File: config.mk
export PLATFORM = asap7
export DESIGN_NAME = bilinear_step_ctrl_flat
export DESIGN_NICKNAME = d
export VERILOG_FILES = /design/src/rtl/bilinear_step_ctrl_if.sv /design/src/rtl/bilinear_step_ctrl.sv /design/src/flat_wrapper.sv
export SDC_FILE = /design/constraint.sdc
export NUM_CORES = 1
export LEC_CHECK = 0
export ABC_AREA = 1
export ABC_CLOCK_PERIOD_IN_PS = 320
export BUFFER_PORTS_ARGS = -buffer_cell BUFx2_ASAP7_75t_R
export CORE_MARGIN = 1.2
export CORE_UTILIZATION = 45
export CORNER = BC
export DETAILED_ROUTE_END_ITERATION = 12
export GPL_ROUTABILITY_DRIVEN = 0
export PLACE_DENSITY = 0.71
export REMOVE_ABC_BUFFERS = 1
export SLEW_MARGIN = 40
export SYNTH_ARGS = -nofsm -noshare
export SYNTH_HDL_FRONTEND = slang
export SYNTH_SLANG_ARGS = --single-unit
File: constraint.sdc
# times in ps, capacitances in fF
create_clock -name clk -period 320 [get_ports clk]
set_input_delay 48 -clock clk [delete_from_list [all_inputs] [get_ports clk]]
set_output_delay 48 -clock clk [all_outputs]
set_load 5 [all_outputs]
File: src/rtl/bilinear_step_ctrl_if.sv
// ---------------------------------------------------------------------------
// bilinear_step_ctrl_if
// Output entry stream from the bilinear step sequencer to the interpolation
// MAC. One entry carries the source index pair and the table dx. The
// coefficient ROM output is aligned with this stream.
//
// Signals:
//   out_valid    entry presented (coe0/coe1 valid in the same cycle)
//   out_ready    consumer accepts the presented entry
//   out_idx      left source pixel index
//   out_idx_nxt  right source pixel index (clamped to the last pixel)
//   out_dx       coefficient-table address of the presented entry
//   out_last     final entry of the line
//
// Modports: master = sequencer, slave = interpolation datapath.
// ---------------------------------------------------------------------------
interface bilinear_step_ctrl_if #(
    parameter int unsigned INT_W = 12,
    parameter int unsigned DX_W  = 10
);
    logic             out_valid;
    logic             out_ready;
    logic [INT_W-1:0] out_idx;
    logic [INT_W-1:0] out_idx_nxt;
    logic [DX_W-1:0]  out_dx;
    logic             out_last;

    modport master (
        output out_valid,
        output out_idx,
        output out_idx_nxt,
        output out_dx,
        output out_last,
        input  out_ready
    );

    modport slave (
        input  out_valid,
        input  out_idx,
        input  out_idx_nxt,
        input  out_dx,
        input  out_last,
        output out_ready
    );
endinterface

File: src/rtl/bilinear_step_ctrl.sv
// ---------------------------------------------------------------------------
// bilinear_step_ctrl
// Per-line phase sequencer for the horizontal bilinear scaler. Walks a
// saturating phase accumulator across the line, emits one source index pair
// per output pixel and addresses the registered (1-cycle) coefficient ROM so
// that coe0/coe1 line up with the presented entry.
//
// Ports:
//   clk, rst_n       clock, synchronous active-low reset
//   start            1-cycle pulse, begins a line (only accepted in IDLE)
//   scale            source step per output pixel, Q INT_W.FRAC_W
//   init_phase       starting source position, Q INT_W.FRAC_W
//   src_width        source pixels in the line (>= 1)
//   dst_width        output pixels to generate (0 -> immediate done)
//   tbl_dx           coefficient ROM address (combinational)
//   busy             not IDLE
//   done             1-cycle pulse after the last transfer
//   stall_cnt        cycles with out_valid & ~out_ready in the current line
//   out_if           output entry stream (master modport)
//
// Build option: BILINEAR_STEP_CTRL_STALL_STATS_EN enables the stall counter;
// without it stall_cnt is tied to zero.
//
// state | meaning
// IDLE  | waiting for start, params may change freely
// RUN   | loading one entry per advance from the accumulator
// FLUSH | last entry loaded, waiting for its transfer
// ---------------------------------------------------------------------------
module bilinear_step_ctrl #(
    parameter int unsigned STEP   = 4096,
    parameter int unsigned FRAC_W = $clog2(STEP),
    parameter int unsigned DX_W   = $clog2(STEP / 4),
    parameter int unsigned INT_W  = 12
) (
    input  logic                    clk,
    input  logic                    rst_n,
    input  logic                    start,
    input  logic [INT_W+FRAC_W-1:0] scale,
    input  logic [INT_W+FRAC_W-1:0] init_phase,
    input  logic [INT_W-1:0]        src_width,
    input  logic [INT_W-1:0]        dst_width,
    output logic [DX_W-1:0]         tbl_dx,
    output logic                    busy,
    output logic                    done,
    output logic [15:0]             stall_cnt,
    bilinear_step_ctrl_if.master    out_if
);

    localparam int unsigned ACC_W = INT_W + FRAC_W + 1;

    typedef enum logic [1:0] {
        IDLE  = 2'd0,
        RUN   = 2'd1,
        FLUSH = 2'd2
    } state_t;

    state_t                  state_q, state_d;
    logic [ACC_W-1:0]        acc_q, acc_d;
    logic [INT_W-1:0]        cnt_q, cnt_d;
    logic [INT_W+FRAC_W-1:0] scale_q, scale_d;
    logic [INT_W-1:0]        src_w_q, src_w_d;
    logic [INT_W-1:0]        dst_w_q, dst_w_d;
    logic                    valid_q, valid_d;
    logic [INT_W-1:0]        idx_q, idx_d;
    logic [INT_W-1:0]        idx_nxt_q, idx_nxt_d;
    logic [DX_W-1:0]         dx_q, dx_d;
    logic                    last_q, last_d;
    logic                    done_q, done_d;

    logic                    adv;
    logic [INT_W:0]          acc_int;
    logic [DX_W-1:0]         acc_dx;
    logic [INT_W-1:0]        src_last;
    logic [INT_W-1:0]        idx_calc;
    logic [INT_W-1:0]        idx_nxt_calc;
    logic [ACC_W:0]          acc_sum;
    logic [ACC_W-1:0]        acc_inc;

    assign adv      = out_if.out_ready | ~valid_q;
    assign acc_int  = acc_q[ACC_W-1:FRAC_W];
    assign acc_dx   = acc_q[FRAC_W-1 -: DX_W];
    assign src_last = src_w_q - INT_W'(1);

    // acc_int carries one extra bit, so a saturated accumulator still clamps.
    assign idx_calc     = (acc_int >= {1'b0, src_w_q}) ? src_last : acc_int[INT_W-1:0];
    assign idx_nxt_calc = (idx_calc >= src_last) ? src_last : idx_calc + INT_W'(1);

    // Saturate at all-ones instead of wrapping back to the line start.
    assign acc_sum = {1'b0, acc_q} + {2'b00, scale_q};
    assign acc_inc = acc_sum[ACC_W] ? {ACC_W{1'b1}} : acc_sum[ACC_W-1:0];

    // When the output register will not load, keep the ROM on the presented
    // entry so coe0/coe1 stay valid through a stall.
    assign tbl_dx = adv ? acc_dx : dx_q;

    always_ff @(posedge clk) begin
        if (!rst_n) begin
            state_q   <= IDLE;
            acc_q     <= '0;
            cnt_q     <= '0;
            scale_q   <= '0;
            src_w_q   <= '0;
            dst_w_q   <= '0;
            valid_q   <= 1'b0;
            idx_q     <= '0;
            idx_nxt_q <= '0;
            dx_q      <= '0;
            last_q    <= 1'b0;
            done_q    <= 1'b0;
        end else begin
            state_q   <= state_d;
            acc_q     <= acc_d;
            cnt_q     <= cnt_d;
            scale_q   <= scale_d;
            src_w_q   <= src_w_d;
            dst_w_q   <= dst_w_d;
            valid_q   <= valid_d;
            idx_q     <= idx_d;
            idx_nxt_q <= idx_nxt_d;
            dx_q      <= dx_d;
            last_q    <= last_d;
            done_q    <= done_d;
        end
    end

    always_comb begin
        state_d   = state_q;
        acc_d     = acc_q;
        cnt_d     = cnt_q;
        scale_d   = scale_q;
        src_w_d   = src_w_q;
        dst_w_d   = dst_w_q;
        valid_d   = valid_q;
        idx_d     = idx_q;
        idx_nxt_d = idx_nxt_q;
        dx_d      = dx_q;
        last_d    = last_q;
        done_d    = 1'b0;

        unique case (state_q)
            IDLE: begin
                if (start) begin
                    scale_d = scale;
                    src_w_d = src_width;
                    dst_w_d = dst_width;
                    acc_d   = {1'b0, init_phase};
                    cnt_d   = '0;
                    if (dst_width == '0) begin
                        done_d = 1'b1;
                    end else begin
                        state_d = RUN;
                    end
                end
            end
            RUN: begin
                if (adv) begin
                    valid_d   = 1'b1;
                    idx_d     = idx_calc;
                    idx_nxt_d = idx_nxt_calc;
                    dx_d      = acc_dx;
                    last_d    = (cnt_q == dst_w_q - INT_W'(1));
                    acc_d     = acc_inc;
                    cnt_d     = cnt_q + INT_W'(1);
                    if (cnt_q == dst_w_q - INT_W'(1)) begin
                        state_d = FLUSH;
                    end
                end
            end
            FLUSH: begin
                if (out_if.out_ready) begin
                    valid_d = 1'b0;
                    last_d  = 1'b0;
                    done_d  = 1'b1;
                    state_d = IDLE;
                end
            end
            default: begin
                state_d = IDLE;
                valid_d = 1'b0;
                last_d  = 1'b0;
            end
        endcase
    end

    assign out_if.out_valid   = valid_q;
    assign out_if.out_idx     = idx_q;
    assign out_if.out_idx_nxt = idx_nxt_q;
    assign out_if.out_dx      = dx_q;
    assign out_if.out_last    = last_q;
    assign busy               = (state_q != IDLE);
    assign done               = done_q;

`ifdef BILINEAR_STEP_CTRL_STALL_STATS_EN
    logic [15:0] stall_q, stall_d;

    always_comb begin
        stall_d = stall_q;
        if (state_q == IDLE && start) begin
            stall_d = '0;
        end else if (valid_q && !out_if.out_ready && stall_q != 16'hFFFF) begin
            stall_d = stall_q + 16'd1;
        end
    end

    always_ff @(posedge clk) begin
        if (!rst_n) begin
            stall_q <= '0;
        end else begin
            stall_q <= stall_d;
        end
    end

    assign stall_cnt = stall_q;
`else
    assign stall_cnt = '0;
`endif

endmodule

File: src/flat_wrapper.sv
// flat-port wrapper written by rule: the top's interface ports become plain ports
module bilinear_step_ctrl_flat 
#(
    parameter int unsigned STEP   = 4096,
    parameter int unsigned FRAC_W = $clog2(STEP),
    parameter int unsigned DX_W   = $clog2(STEP / 4),
    parameter int unsigned INT_W  = 12
)
  (clk, rst_n, start, scale, init_phase, src_width, dst_width, tbl_dx, busy, done, stall_cnt, out_if_out_valid, out_if_out_idx, out_if_out_idx_nxt, out_if_out_dx, out_if_out_last, out_if_out_ready);
  bilinear_step_ctrl_if #(.INT_W(INT_W), .DX_W(DX_W)) out_if_i ();
  input  logic clk;
  input  logic rst_n;
  input  logic start;
  input  logic [INT_W+FRAC_W-1:0] scale;
  input  logic [INT_W+FRAC_W-1:0] init_phase;
  input  logic [INT_W-1:0] src_width;
  input  logic [INT_W-1:0] dst_width;
  output logic [DX_W-1:0] tbl_dx;
  output logic busy;
  output logic done;
  output logic [15:0] stall_cnt;
  output wire logic [$bits(out_if_i.out_valid)-1:0] out_if_out_valid;
  output wire logic [$bits(out_if_i.out_idx)-1:0] out_if_out_idx;
  output wire logic [$bits(out_if_i.out_idx_nxt)-1:0] out_if_out_idx_nxt;
  output wire logic [$bits(out_if_i.out_dx)-1:0] out_if_out_dx;
  output wire logic [$bits(out_if_i.out_last)-1:0] out_if_out_last;
  input wire logic [$bits(out_if_i.out_ready)-1:0] out_if_out_ready;
  assign out_if_out_valid = out_if_i.out_valid;
  assign out_if_out_idx = out_if_i.out_idx;
  assign out_if_out_idx_nxt = out_if_i.out_idx_nxt;
  assign out_if_out_dx = out_if_i.out_dx;
  assign out_if_out_last = out_if_i.out_last;
  assign out_if_i.out_ready = out_if_out_ready;
  bilinear_step_ctrl #(.STEP(STEP), .FRAC_W(FRAC_W), .DX_W(DX_W), .INT_W(INT_W)) u_core (.clk(clk), .rst_n(rst_n), .start(start), .scale(scale), .init_phase(init_phase), .src_width(src_width), .dst_width(dst_width), .tbl_dx(tbl_dx), .busy(busy), .done(done), .stall_cnt(stall_cnt), .out_if(out_if_i));
endmodule
Word level (Yosys, flattened, before mapping) --
Index checks and enable logic that the tools add are counted.
Storage, ports and cells: bits of input ports 76, output and inout bits 64, word-level logic and storage cells 64, register bits 124
Operators by class: bitwise gates (word level) 3, reduce and logical (&&, ||, !) cells 9, $lt $le $gt $ge 2, muxes and demuxes 25, equal/unequal tests 8, add/subtract/negate cells 5
Operators with widths (count):
- two-way mux 25 bit | 3
- case mux 25 bit (2 select lines) | 1
- two-way mux 12 bit | 4
- adder 25 x 24 -> 26 bit | 1
- adder 12 x 1 -> 12 bit, second input constant | 2
- case mux 12 bit (2 select lines) | 1
- subtractor 12 x 1 -> 12 bit, second input constant | 2
- >= comparator 13 x 12 -> 1 bit | 1
- equality test 12 bit | 1
- >= comparator 12 bit | 1
- zero test 12 bit | 1
- two-way mux 10 bit | 1
- two-way mux 2 bit | 5
- two-way mux 1 bit | 6
- inequality test 2 bit, second input constant | 3
- case mux 1 bit (3 select lines) | 2
- case mux 2 bit (3 select lines) | 1
- AND reduction 3 bit | 2
- AND reduction 5 bit | 1
- inequality test 2 x 1 -> 1 bit, second input constant | 2
- AND reduction 2 bit | 2
- nonzero test 2 bit | 2
- equality test 2 x 1 -> 1 bit, second input constant | 1
- equality test 2 bit, second input constant | 1
- 4 further kinds | 5

Depth between registers and ports, before layout --
Gate-level depths: netlist of run 1.
word-level depth 5, gate-level depth with buffers 19, depth with buffers taken out 17

Worst setup path before layout of run 1 --
No wires, ideal clock.
kind reg-to-reg, start register u_core.acc_q[23], end register u_core.idx_nxt_q[11], in the netlist u_core.out_if.out_idx_nxt[11], setup slack 12.9 ps, arrival 293.2 ps, clock period less this slack 307.1 ps, data required time 306.1 ps, library setup time 13.9 ps, stages on the path, launching flop included 20, path buffers 3, cell sequence DFFHQNx1 INVx4 NOR2x2 INVx2 NAND2x2 NOR2x2 AOI21x1 BUFx6f OAI21x1 BUFx4f OAI21x1 NAND2x1 NAND2x1 NOR2x1 NAND2x1 NOR2x1 BUFx6f AOI21x1 NAND2x1 AOI21x1
On the way: cells in the longest elaborated chain, start to end 4, elaborated cells between the ends (all ways) 5, classes of those cells 1 x add/sub; 2 x order compare; 2 x mux
Ends and longest elaborated chain:
- start: declaration | RTL line bilinear_step_ctrl.sv:58 | logic [ACC_W-1:0] acc_q, acc_d;
- start signal: assignment | RTL line bilinear_step_ctrl.sv:99 | acc_q <= '0;
- start signal: assignment | RTL line bilinear_step_ctrl.sv:112 | acc_q <= acc_d;
- >= comparator 13 x 12 -> 1 bit | RTL line bilinear_step_ctrl.sv:85 | assign idx_calc = (acc_int >= {1'b0, src_w_q}) ? src_last : acc_int[INT_W-1:0];
- two-way mux 12 bit (*) | RTL line bilinear_step_ctrl.sv:85
- adder 12 x 1 -> 12 bit or >= comparator 12 bit (tied branches) | RTL line bilinear_step_ctrl.sv:86 | assign idx_nxt_calc = (idx_calc >= src_last) ? src_last : idx_calc + INT_W'(1);
- two-way mux 12 bit (*) | RTL line bilinear_step_ctrl.sv:86
- end signal: assignment | RTL line bilinear_step_ctrl.sv:119 | idx_nxt_q <= idx_nxt_d;
- end: declaration | RTL line bilinear_step_ctrl.sv:65 | logic [INT_W-1:0] idx_nxt_q, idx_nxt_d;
Every way passes the cells marked *; elsewhere a longest branch is shown, timed or not. A chain may end at the register's enable or synchronous reset.

Worst setup path after layout of run 1 --
start register u_core.src_w_q[7], end register u_core.idx_nxt_q[8], in the netlist u_core.out_if.out_idx_nxt[8]
On the way: cells in the longest elaborated chain, start to end 4, elaborated cells between the ends (all ways) 6, classes of those cells 2 x add/sub; 2 x order compare; 2 x mux
Ends and longest elaborated chain:
- start: declaration | RTL line bilinear_step_ctrl.sv:61 | logic [INT_W-1:0] src_w_q, src_w_d;
- start signal: assignment | RTL line bilinear_step_ctrl.sv:115 | src_w_q <= src_w_d;
- subtractor 12 x 1 -> 12 bit or >= comparator 13 x 12 -> 1 bit (tied branches) | RTL line bilinear_step_ctrl.sv:82, bilinear_step_ctrl.sv:85
- two-way mux 12 bit | RTL line bilinear_step_ctrl.sv:85
- adder 12 x 1 -> 12 bit or >= comparator 12 bit (tied branches) | RTL line bilinear_step_ctrl.sv:86
- two-way mux 12 bit (*) | RTL line bilinear_step_ctrl.sv:86
Marks and branches as above.

==> results by group, run 1 <==
Setup path
  – FF-to-FF End: u_core.out_if.out_idx_nxt[8]$_SDFFE_PN0P_
  – CP Buf/Inv Count: 4
  – CP Class: reg -> reg
  – Launching point of the worst reg2reg path: u_core.src_w_q[7]$_SDFFE_PN0P_
  – Slowest cell delay on critical path: between 50 and 60 ps
  – CP Cell Sequence: INVx1, NOR2x1, OAI21x1, OAI21x1, AOI21x1, OAI21x1, BUFx6f, NOR2x2, OAI21x1, INVx1, NOR2x1, NAND2x1, NOR2x1, BUFx4f, AOI21x1, NAND2x1, AOI21x1
  – Delay-heaviest family, CP: compound AO/OA/AOI/OAI gates
  – R2R cell count: 17
  – R2R setup slack: ~13 ps
  – Crit Path Max Fanout: 17
  – Arr. time, crit path: around 360 ps
  – CP max-delay cell: DFFHQNx1
  – Top cell by count, worst path: OAI21x1
  – CP Launch Type: register
  – Req. time, crit path: approximately 370 ps
  – Worst path depth: 17
  – CP endpoint kind: register

Detailed routing
  – Via count: 10000
  – Drt wl/cell: about 1.8 um
  – Initial DRT Pass Iterations: 4
  – DR iter-0 viols: ~160
  – # DRC: 0
  – Antenna Violating Nets Remaining: 0
  – Final Routed Wirelength: 2.77 mm
  – Drt via density: ~6.7

Global routing
  – Grt peak-use layer: M2
  – M2 usage in global routing: 0.198
  – Largest net degree at the start of global routing: 56
  – Gr usage total: 0.0845
  – GR Layer Usage M3: 0.169
  – Number of global-route vias before repair: between 9000 and 10000
  – GR Util M4: 0.0241
  – Total grt overflow: 0
  – First-pass GRT wire length: about 4.5 mm

Power and ir drop
  – Comb pwr share: 0.398
  – Internal power: between 1.5 and 2 mW
  – Switching Fraction: 0.368
  – Pleak: roughly 110 nW
  – Sw power: 0.926 mW
  – Max IR drop VDD: between 5 and 6 mV
  – Clock share of power: 0.321
  – PD cells: between 15000 and 20000 mW/mm^2
  – Flop pwr share: 0.282

Clocking
  – Clk slew on worst S/H paths: between 10 and 15 ps
  – CTS tree: built
  – Inserted Clock Buffers: 17
  – H-tree depth: 4
  – Clk sinks: 124
  – Root buffer cell: BUFx4
  – Later-pin clock latency in the skew report: about 64 ps
  – Clock tree buffer depth: 2

Logic synthesis
  – Syn Inst Count: between 1000 and 1500
  – #FFs+latches synth: 124
  – Seq/Total Area, Yosys: 0.259
  – Count of cell types in the netlist: between 40 and 50
  – Synth warn: 1
  – Ys flop type: DFFHQNx1
  – Mean Syn Cell Area: 0.119 sq um
  – Asr flop ratio synth: 0
  – Mapped Area: approximately 140 sq um

Cells and area
  – Area grow syn2layout: 16.7%
  – # diodes: 0
  – Fill cells: approximately 1600
  – Register Area: around 36 sq um
  – Final nets: ~1400
  – Layout cell share with drive strength beyond 1: 0.402
  – Most frequent cells in the layout: BUFx2, INVx1, NAND2x1
  – Non-Filler Instances: 1507
  – Final instance area: between 150 and 200 sq um
  – Most frequent standard cell in the layout excluding fill and tap cells: BUFx2
  – Multi-input logic area: a little under 90 sq um

Floorplanning
  – Die Ht: approximately 20 um
  – Core area: between 300 and 400 sq um
  – Die W: around 20 um
  – FP Rows: 64
  – I/O Pins: 140
  – Die area: about 400 sq um
  – Initial core utilization: 0.461

Placed design
  – Port bufs: about 120
  – Dpl cells: approximately 1400
  – Placement Setup Slack: 9.48 ps
  – Detailed Place HPWL: 2.15 mm
  – Dpl cell area: between 150 and 200 sq um

Timing
  – Pins Over Slew Limit: 0
  – Endpoints failing setup: 0
  – Hold Violations, Final: 0
  – RSZ-0062 raised after global routing: false
  – Fmax: approximately 3300 MHz
  – Post-route setup slack: ~13 ps
  – Post-route minimum period: ~310 ps
  – Final worst path period share: 0.960
  – Worst rel slew slack: 0.475
  – Setup Skew: 5.53 ps
  – Least-Margin Pin Slew: between 150 and 200 ps

Min path
  – Worst Min Path Start: init_phase[14]
  – Hold Crit Depth: 3
  – Worst Hold Class: in -> reg
  – Hold EP: u_core.acc_q[14]$_SDFFE_PN0P_

Run
  – Max-cap viol count: 0

Run status
  – Result of the run: finished, final reports clean
[area by class of cell]
cell class | instances | share of cell area
clock buffer | 21 | 0.0314
multi-input combinational | 808 | 0.548
timing repair buffer | 234 | 0.112
tap | 128 | 0.0229
inverter | 165 | 0.0455
tie | 16 | 0.00429
clock inverter | 11 | 0.0130
sequential | 124 | 0.222
[Yosys cell counts (2+ instances only)]
| master | count | area [sq um] |
|---|---|---|
| INVx2 | 5 | 0.292 |
| NAND3x1 | 12 | 1.92 |
| XNOR2x2 | 23 | 3.69 |
| NAND2x1 | 118 | 10.3 |
| OR4x1 | 5 | 0.510 |
| AND3x1 | 18 | 1.57 |
| AND2x2 | 31 | 2.71 |
| BUFx3 | 5 | 0.437 |
| NOR3x1 | 5 | 0.802 |
| OA21x2 | 116 | 11.8 |
| OAI21x1 | 74 | 8.63 |
| NAND2x2 | 3 | 0.437 |
| AND5x1 | 2 | 0.233 |
| XNOR2x1 | 4 | 0.700 |
| BUFx4f | 6 | 0.700 |
| NOR2x2 | 6 | 0.875 |
| BUFx12f | 2 | 0.525 |
| BUFx2 | 59 | 4.30 |
| BUFx6f | 6 | 0.875 |
| OA211x2 | 3 | 0.350 |
| NOR2x1 | 106 | 9.27 |
| DFFHQNx1 | 124 | 36.2 |
| AOI21x1 | 106 | 12.4 |
| MAJx2 | 8 | 1.05 |
| OR2x2 | 3 | 0.262 |
| AND4x1 | 5 | 0.510 |
| INVx1 | 158 | 6.91 |
| AO21x1 | 56 | 4.90 |
| XOR2x2 | 71 | 11.4 |
| AOI22x1 | 26 | 3.79 |
[flip-flops by register name (all words and copies together) (netlist names)]
name / count
u_core.out_if.out_dx: 10
u_core.out_if.out_idx_nxt: 12
u_core.out_if.out_idx: 12
u_core.cnt_q: 12
u_core.src_w_q: 12
u_core.state_q: 2
u_core.acc_q: 25
u_core.out_if.out_last: 1
u_core.out_if.out_valid: 1
u_core.done: 1
u_core.dst_w_q: 12
u_core.scale_q: 24
[worst min-delay path, delay by kind of cell]
family	cells	cell delay, ps
buf+inv	1	12
compound gates	2	16
[power groups by stage]
stage                     clock network (mW)  logic, mW  registers (mW)
final                                  0.806       1.00           0.708
after detailed placement                   0      0.978           0.726
after global routing                   0.833       1.05           0.711
after global placement                     0      0.972           0.725
after floorplan                            0      0.846           0.731
after CTS                              0.814      0.993           0.708
[kinds of logic (layout without fill, tap and decap cells)]
logic type | count (synthesis) | in the layout | synth area share
other | 1 | 16 | 0.000313
AOI/OAI and AO/OA | 385 | 385 | 0.304
buffers and inverters | 244 | 431 | 0.102
DFF | 124 | 124 | 0.259
xor gates and xnor gates | 98 | 98 | 0.113
and+or+nand+nor | 316 | 316 | 0.213
adders and majority gates | 9 | 9 | 0.00897
[metal layers]
layer | routed length (um) | vias up
M7 | 0 | -
M6 | 0 | 0
M5 | 80 | 0
M4 | 223 | 76
M3 | 1330 | 418
M2 | 1130 | 5410
M1 | - | 4141
[worst max path at each step]
stage / to / slack, ps / start
3_3_place_gp: u_core.out_if.out_idx_nxt[9]$_SDFFE_PN0P_ / 12 / u_core.acc_q[18]$_SDFFE_PN0P_
3_5_place_dp: u_core.out_if.out_idx_nxt[9]$_SDFFE_PN0P_ / 9 / u_core.src_w_q[0]$_SDFFE_PN0P_
5_1_grt: u_core.out_if.out_idx_nxt[5]$_SDFFE_PN0P_ / 0.3 / u_core.src_w_q[10]$_SDFFE_PN0P_
2_1_floorplan: u_core.cnt_q[11]$_SDFFE_PN0P_ / -240 / u_core.out_if.out_valid$_SDFFE_PN0P_
4_1_cts: u_core.out_if.out_idx_nxt[8]$_SDFFE_PN0P_ / 5 / u_core.src_w_q[9]$_SDFFE_PN0P_
6_report: u_core.out_if.out_idx_nxt[8]$_SDFFE_PN0P_ / 13 / u_core.src_w_q[7]$_SDFFE_PN0P_
[stage by stage]
step                      hold slack, ps  setup TNS, ps  utilization  total power [mW]
after global placement              41.4              0        0.497              1.70
after floorplan                     40.2         -19915            -              1.58
after global routing               0.197              0        0.538              2.59
after detailed placement            41.8              0        0.497              1.70
after CTS                         0.0355              0        0.533              2.52
final                               2.01              0        0.538              2.51
[what timing repair did]
item / 4_1_cts / 5_1_grt
endpoints found under the hold margin: 48 / 6
setup buffers: 0 / 10
gates resized for setup: 0 / 15
endpoints found under the setup margin: 0 / 22
hold buffers: 48 / 6
Power figures use the tool's default switching activity.
==> run 2: changes to the inputs <==
- ABC_AREA: 1 -> not set
- PLACE_DENSITY: 0.71 -> 0.72
==> results by group, run 2 <==
Run status
  – Result of the run: finished, final reports clean

Floorplanning
  – Core area: roughly 270 sq um
  – Initial core utilization: 0.461
  – FP Rows: 60
  – Die W: around 19 um
  – Die area: approximately 360 sq um
  – I/O Pins: 140
  – Die Ht: around 19 um

Logic synthesis
  – Largest family of logic cells by synthesized area: compound AO/OA/AOI/OAI gates
  – Mapped Area: 123 sq um
  – Area leader, netlist: DFFHQNx1
  – Synth warn: 1
  – Ys flop type: DFFHQNx1
  – Compound-gate portion of the synthesized area: 0.281
  – Syn Inst Count: 973
  – Top post-synthesis cells by area: DFFHQNx1, NAND2x1, OA211x2, OA21x2, XNOR2x2
  – Seq/Total Area, Yosys: 0.294
  – Simple-gate share of the synthesized area: 0.214
  – Count of cell types in the netlist: between 40 and 50
  – Top cell types by occurrence after synthesis: DFFHQNx1, NAND2x1, OA21x2
  – Asr flop ratio synth: 0
  – Adder-cell share of the synthesized area: 0.0230
  – Cell with the most instances after synthesis: DFFHQNx1
  – #FFs+latches synth: 124
  – Post-synth top area share: 0.294
  – Mean Syn Cell Area: ~0.13 sq um
  – Post-synthesis xor/xnor area fraction: 0.110

Setup path
  – Delay-heaviest family, CP: simple AND/OR/NAND/NOR gates
  – Arr. time, crit path: 364 ps
  – CP Class: reg -> reg
  – CP max-delay cell: OR5x2
  – Slowest cell delay on critical path: 47 ps
  – Req. time, crit path: 372 ps
  – CP endpoint kind: register
  – CP Buf/Inv Count: 1
  – CP Cell Sequence: AND4x2, BUFx3, AND3x1, XNOR2x2, AND2x2, OR4x1, OR5x2, AND2x4, OR3x1, OAI21x1, OA21x2
  – CP Launch Type: register
  – Crit Path Max Fanout: 9

Detailed routing
  – Drt via density: between 7 and 8
  – Initial DRT Pass Iterations: 6
  – Final Routed Wirelength: around 2.6 mm
  – Drt wl/cell: between 2 and 2.5 um
  – Antenna Violating Nets Remaining: 0
  – DR iter-0 viols: 201
  – # DRC: 0
  – Via count: 9000

Cells and area
  – Largest reg by FF count: u_core.acc_q
  – Non-Filler Instances: between 1000 and 1500
  – Final nets: approximately 1200
  – Final instance area: ~140 sq um
  – Area grow syn2layout: 15.5%
  – Fill cells: 1395
  – Layout cell share with drive strength beyond 1: 0.529
  – Most frequent standard cell in the layout excluding fill and tap cells: BUFx2
  – Register Area: approximately 36 sq um
  – Most frequent cells in the layout: BUFx2, DFFHQNx1, NAND2x1
  – # diodes: 0
  – Multi-input logic area: slightly below 80 sq um
  – Max reg flops: 25
  – Largest registers: u_core.acc_q (25), u_core.scale_q (24)

Timing
  – Setup Skew: roughly 8 ps
  – RSZ-0062 raised after global routing: false
  – Pins Over Slew Limit: 0
  – Hold Violations, Final: 0
  – Final worst path period share: 0.975
  – Post-route minimum period: about 310 ps
  – Least-Margin Pin Slew: 87.1 ps
  – Fmax: around 3200 MHz
  – Final Hold Slack: roughly 2.8 ps
  – Endpoints failing setup: 0
  – Worst rel slew slack: 0.728

Global routing
  – Number of global-route vias before repair: ~8400
  – First-pass GRT wire length: approximately 4.1 mm
  – Largest net degree at the start of global routing: between 50 and 60
  – Total grt overflow: 0
  – Gr usage total: 0.0853

Clocking
  – Clk slew on worst S/H paths: between 10 and 15 ps
  – Root buffer cell: BUFx4
  – H-tree depth: 4
  – Clk sinks: 124
  – CTS tree: built
  – Inserted Clock Buffers: 17
  – Later-pin clock latency in the skew report: between 60 and 70 ps
  – Clock tree buffer depth: 2

Run
  – Max-cap viol count: 0

Power and ir drop
  – Pleak: 98.8 nW
  – Max IR drop VDD: approximately 7.8 mV
  – PD cells: 16000 mW/mm^2

Placed design
  – Dpl cell area: around 130 sq um
  – Dpl cells: ~1200
  – Detailed Place HPWL: 1.95 mm
  – Port bufs: between 100 and 150

Min path
  – Worst Hold Class: in -> reg
run 2: cell types whose count changed in the layout (fill, tap and decap cells not counted), moves of 34 or more:
cell,change
OA211x2,+85
INVx1,-79
NOR2x1,-98
AOI21x1,-102
BUFx2,-46
OAI21x1,-58
XOR2x2,-35
OR2x2,+34
run 2: cell type report:
type | instances | area share
multi-input combinational | 689 | 0.544
sequential | 124 | 0.255
timing repair buffer | 183 | 0.102
clock buffer | 23 | 0.0408
tap | 120 | 0.0246
inverter | 78 | 0.0243
tie | 16 | 0.00493
clock inverter | 7 | 0.00482
run 2: stage by stage:
stage / setup TNS [ps] / worst slack, ps / utilization / total power [mW]
floorplan: -7284 / -131 / - / 1.33
global placement: 0 / 3.07 / 0.505 / 1.46
detailed placement: -0.335 / -0.335 / 0.505 / 1.46
CTS: 0 / 3.16 / 0.529 / 2.27
global route: 0 / 2.13 / 0.532 / 2.33
finish: 0 / 8.10 / 0.532 / 2.27
run 2: cells by family (layout without fill, tap and decap cells):
| family | Yosys count | count (layout) |
|---|---|---|
| and+or+nand+nor | 285 | 285 |
| xor gates and xnor gates | 84 | 84 |
| DFF | 124 | 124 |
| buffers and inverters | 159 | 291 |
| adders and majority gates | 21 | 21 |
| other | 1 | 16 |
| AOI/OAI and AO/OA | 299 | 299 |
run 2: timing repair:
| item | CTS | global route |
|---|---|---|
| hold buffers | 0 | 8 |
| endpoints found under the setup margin | 0 | 10 |
| resized for setup | 0 | 2 |
| setup buffers | 0 | 3 |
| endpoints found under the hold margin | 0 | 8 |
run 2: worst paths after layout:
kind | from | endpoint | slack, ps | cells after the start
hold / removal | dst_width[5] | u_core.dst_w_q[5]$_SDFFE_PN0P_ | 3 | 2
setup / recovery | u_core.src_w_q[3]$_SDFFE_PN0P_ | u_core.out_if.out_idx_nxt[9]$_SDFFE_PN0P_ | 8 | 11
setup reg to reg | u_core.src_w_q[3]$_SDFFE_PN0P_ | u_core.out_if.out_idx_nxt[9]$_SDFFE_PN0P_ | 8 | 11
hold reg to reg | u_core.out_if.out_idx[0]$_SDFFE_PN0P_ | u_core.out_if.out_idx[0]$_SDFFE_PN0P_ | 41 | 1
run 2: routing by layer:
layer | vias up | GRT usage | routed length (um)
M5 | 0 | 0.0224 | 84
M4 | 90 | 0.0316 | 226
M6 | 0 | 0 | 0
M1 | 3635 | - | -
M7 | - | 0 | 0
M3 | 433 | 0.169 | 1230
M2 | 4842 | 0.193 | 1020
run 2: power breakdown:
part / total, mW / internal, mW / switching (mW)
combinational: 0.745 / 0.387 / 0.358
sequential: 0.707 / 0.654 / 0.0532
clock: 0.814 / 0.540 / 0.275
==> run 3: changes to the inputs <==
- ABC_CLOCK_PERIOD_IN_PS: 320 -> 340
- clock period: 320 -> 340 ps (I/O delays scaled with it)
==> results by group, run 3 (synthesis gave the netlist of run 2 again) <==
Setup path
  – CP endpoint kind: register
  – Req. time, crit path: ~390 ps
  – CP Launch Type: register
  – CP Class: reg -> reg
  – Arr. time, crit path: about 390 ps
  – Crit Path Max Fanout: 8

Cells and area
  – Multi-input logic area: just under 80 sq um
  – Non-Filler Instances: between 1000 and 1500
  – Layout cell share with drive strength beyond 1: 0.516
  – Most frequent cells in the layout: DFFHQNx1, BUFx2, NAND2x1
  – Max reg flops: 25
  – Most frequent standard cell in the layout excluding fill and tap cells: DFFHQNx1
  – Area grow syn2layout: 13.0%
  – Register Area: between 30 and 40 sq um
  – Largest registers: u_core.acc_q (25), u_core.scale_q (24)
  – Largest reg by FF count: u_core.acc_q
  – # diodes: 0
  – Fill cells: 1390
  – Final nets: ~1200

Global routing
  – M2 usage in global routing: 0.195
  – Number of global-route vias before repair: approximately 8300
  – Gr usage total: 0.0833
  – GR Layer Usage M3: 0.160
  – Grt peak-use layer: M2
  – Total grt overflow: 0
  – GR Util M4: 0.0285
  – Largest net degree at the start of global routing: between 100 and 150
  – First-pass GRT wire length: between 3 and 4 mm

Clocking
  – Later-pin clock latency in the skew report: about 64 ps
  – Root buffer cell: BUFx4
  – Clk slew on worst S/H paths: 15 ps
  – CTS tree: built
  – Cts hold-fix bufs: 0
  – Post-CTS resize count: 0
  – Clock tree buffer depth: 2
  – Clk sinks: about 120
  – H-tree depth: 4
  – Post-CTS Setup Bufs: 0
  – Inserted Clock Buffers: 17

Floorplanning
  – FP Rows: 60
  – Die W: between 15 and 20 um
  – I/O Pins: 140
  – Core area: 267 sq um
  – Die area: around 360 sq um
  – Die Ht: 18.9 um
  – Initial core utilization: 0.461

Power and ir drop
  – PD cells: around 15000 mW/mm^2
  – Max IR drop VDD: approximately 5.5 mV
  – Total Power: between 2 and 2.5 mW
  – Pleak: between 90 and 100 nW

Timing
  – Endpoints failing setup: 0
  – Post-route setup slack: approximately 7.6 ps
  – Fmax: about 3000 MHz
  – Hold Violations, Final: 0
  – RSZ-0062 raised after global routing: false
  – Worst rel slew slack: 0.587
  – Final worst path period share: 0.978
  – Setup Skew: approximately 5.7 ps
  – Pins Over Slew Limit: 0
  – Post-route minimum period: ~330 ps
  – Least-Margin Pin Slew: 132 ps
  – Final Hold Slack: between 6 and 7 ps

Min path
  – Worst Hold Class: in -> reg

Run status
  – Result of the run: finished, final reports clean

Detailed routing
  – Drt wl/cell: between 2 and 2.5 um
  – Drt via density: 7.38
  – Antenna Violating Nets Remaining: 0
  – Via count: roughly 9000
  – # DRC: 0
  – Final Routed Wirelength: around 2.5 mm
  – DR iter-0 viols: around 130
  – Initial DRT Pass Iterations: 3

Placed design
  – Detailed Place HPWL: between 1.5 and 2 mm
  – Placement Setup Slack: about 6.6 ps
  – Port bufs: approximately 120
  – Dpl cells: ~1200

Run
  – Max-cap viol count: 0
-- run 3: where the power goes --
part	internal, mW	switching (mW)	total [mW]
Combinational	0.349	0.328	0.677
Sequential	0.616	0.0535	0.669
Clock	0.439	0.263	0.703
-- run 3: final cells by class --
| type | count | share of cell area |
|---|---|---|
| inverters | 78 | 0.0249 |
| clock inverters | 9 | 0.00598 |
| tie cells | 16 | 0.00503 |
| well taps | 120 | 0.0252 |
| flip-flops and latches | 124 | 0.260 |
| repair buffers | 157 | 0.0872 |
| multi-input cells | 689 | 0.555 |
| clock buffers | 22 | 0.0362 |
-- run 3: worst paths after layout --
path	to	cells after the start	from	slack [ps]
worst max-delay path	u_core.out_if.out_idx_nxt[3]$_SDFFE_PN0P_	10	u_core.src_w_q[1]$_SDFFE_PN0P_	8
worst min-delay path	u_core.scale_q[4]$_SDFFE_PN0P_	2	scale[4]	7
worst max register to register	u_core.out_if.out_idx_nxt[3]$_SDFFE_PN0P_	10	u_core.src_w_q[1]$_SDFFE_PN0P_	8
worst min register to register	u_core.out_if.out_idx[11]$_SDFFE_PN0P_	1	u_core.out_if.out_idx[11]$_SDFFE_PN0P_	41
-- run 3: metal layers --
metal | share of wire | wire (um)
M2 | 0.41 | 1040
M3 | 0.46 | 1160
M4 | 0.089 | 223
M6 | 0 | 0
M7 | 0 | 0
M5 | 0.034 | 85
-- run 3: worst max-delay path: stages, from the launching register on --
cell	delay (ps)
DFFHQNx1	39
AND4x2	36
AND5x1	37
XNOR2x2	28
XNOR2x2	25
AO221x1	21
OR5x1	51
NAND2x1	33
AO21x1	19
AO21x1	11
OA211x2	19
-- run 3: stage by stage --
step	setup TNS (ps)	util	cell area [sq um]
CTS	0	0.521	139
floorplan	-5453	-	118
finish	0	0.521	139
global placement	0	0.499	133
detailed placement	0	0.499	133
global route	0	0.521	139
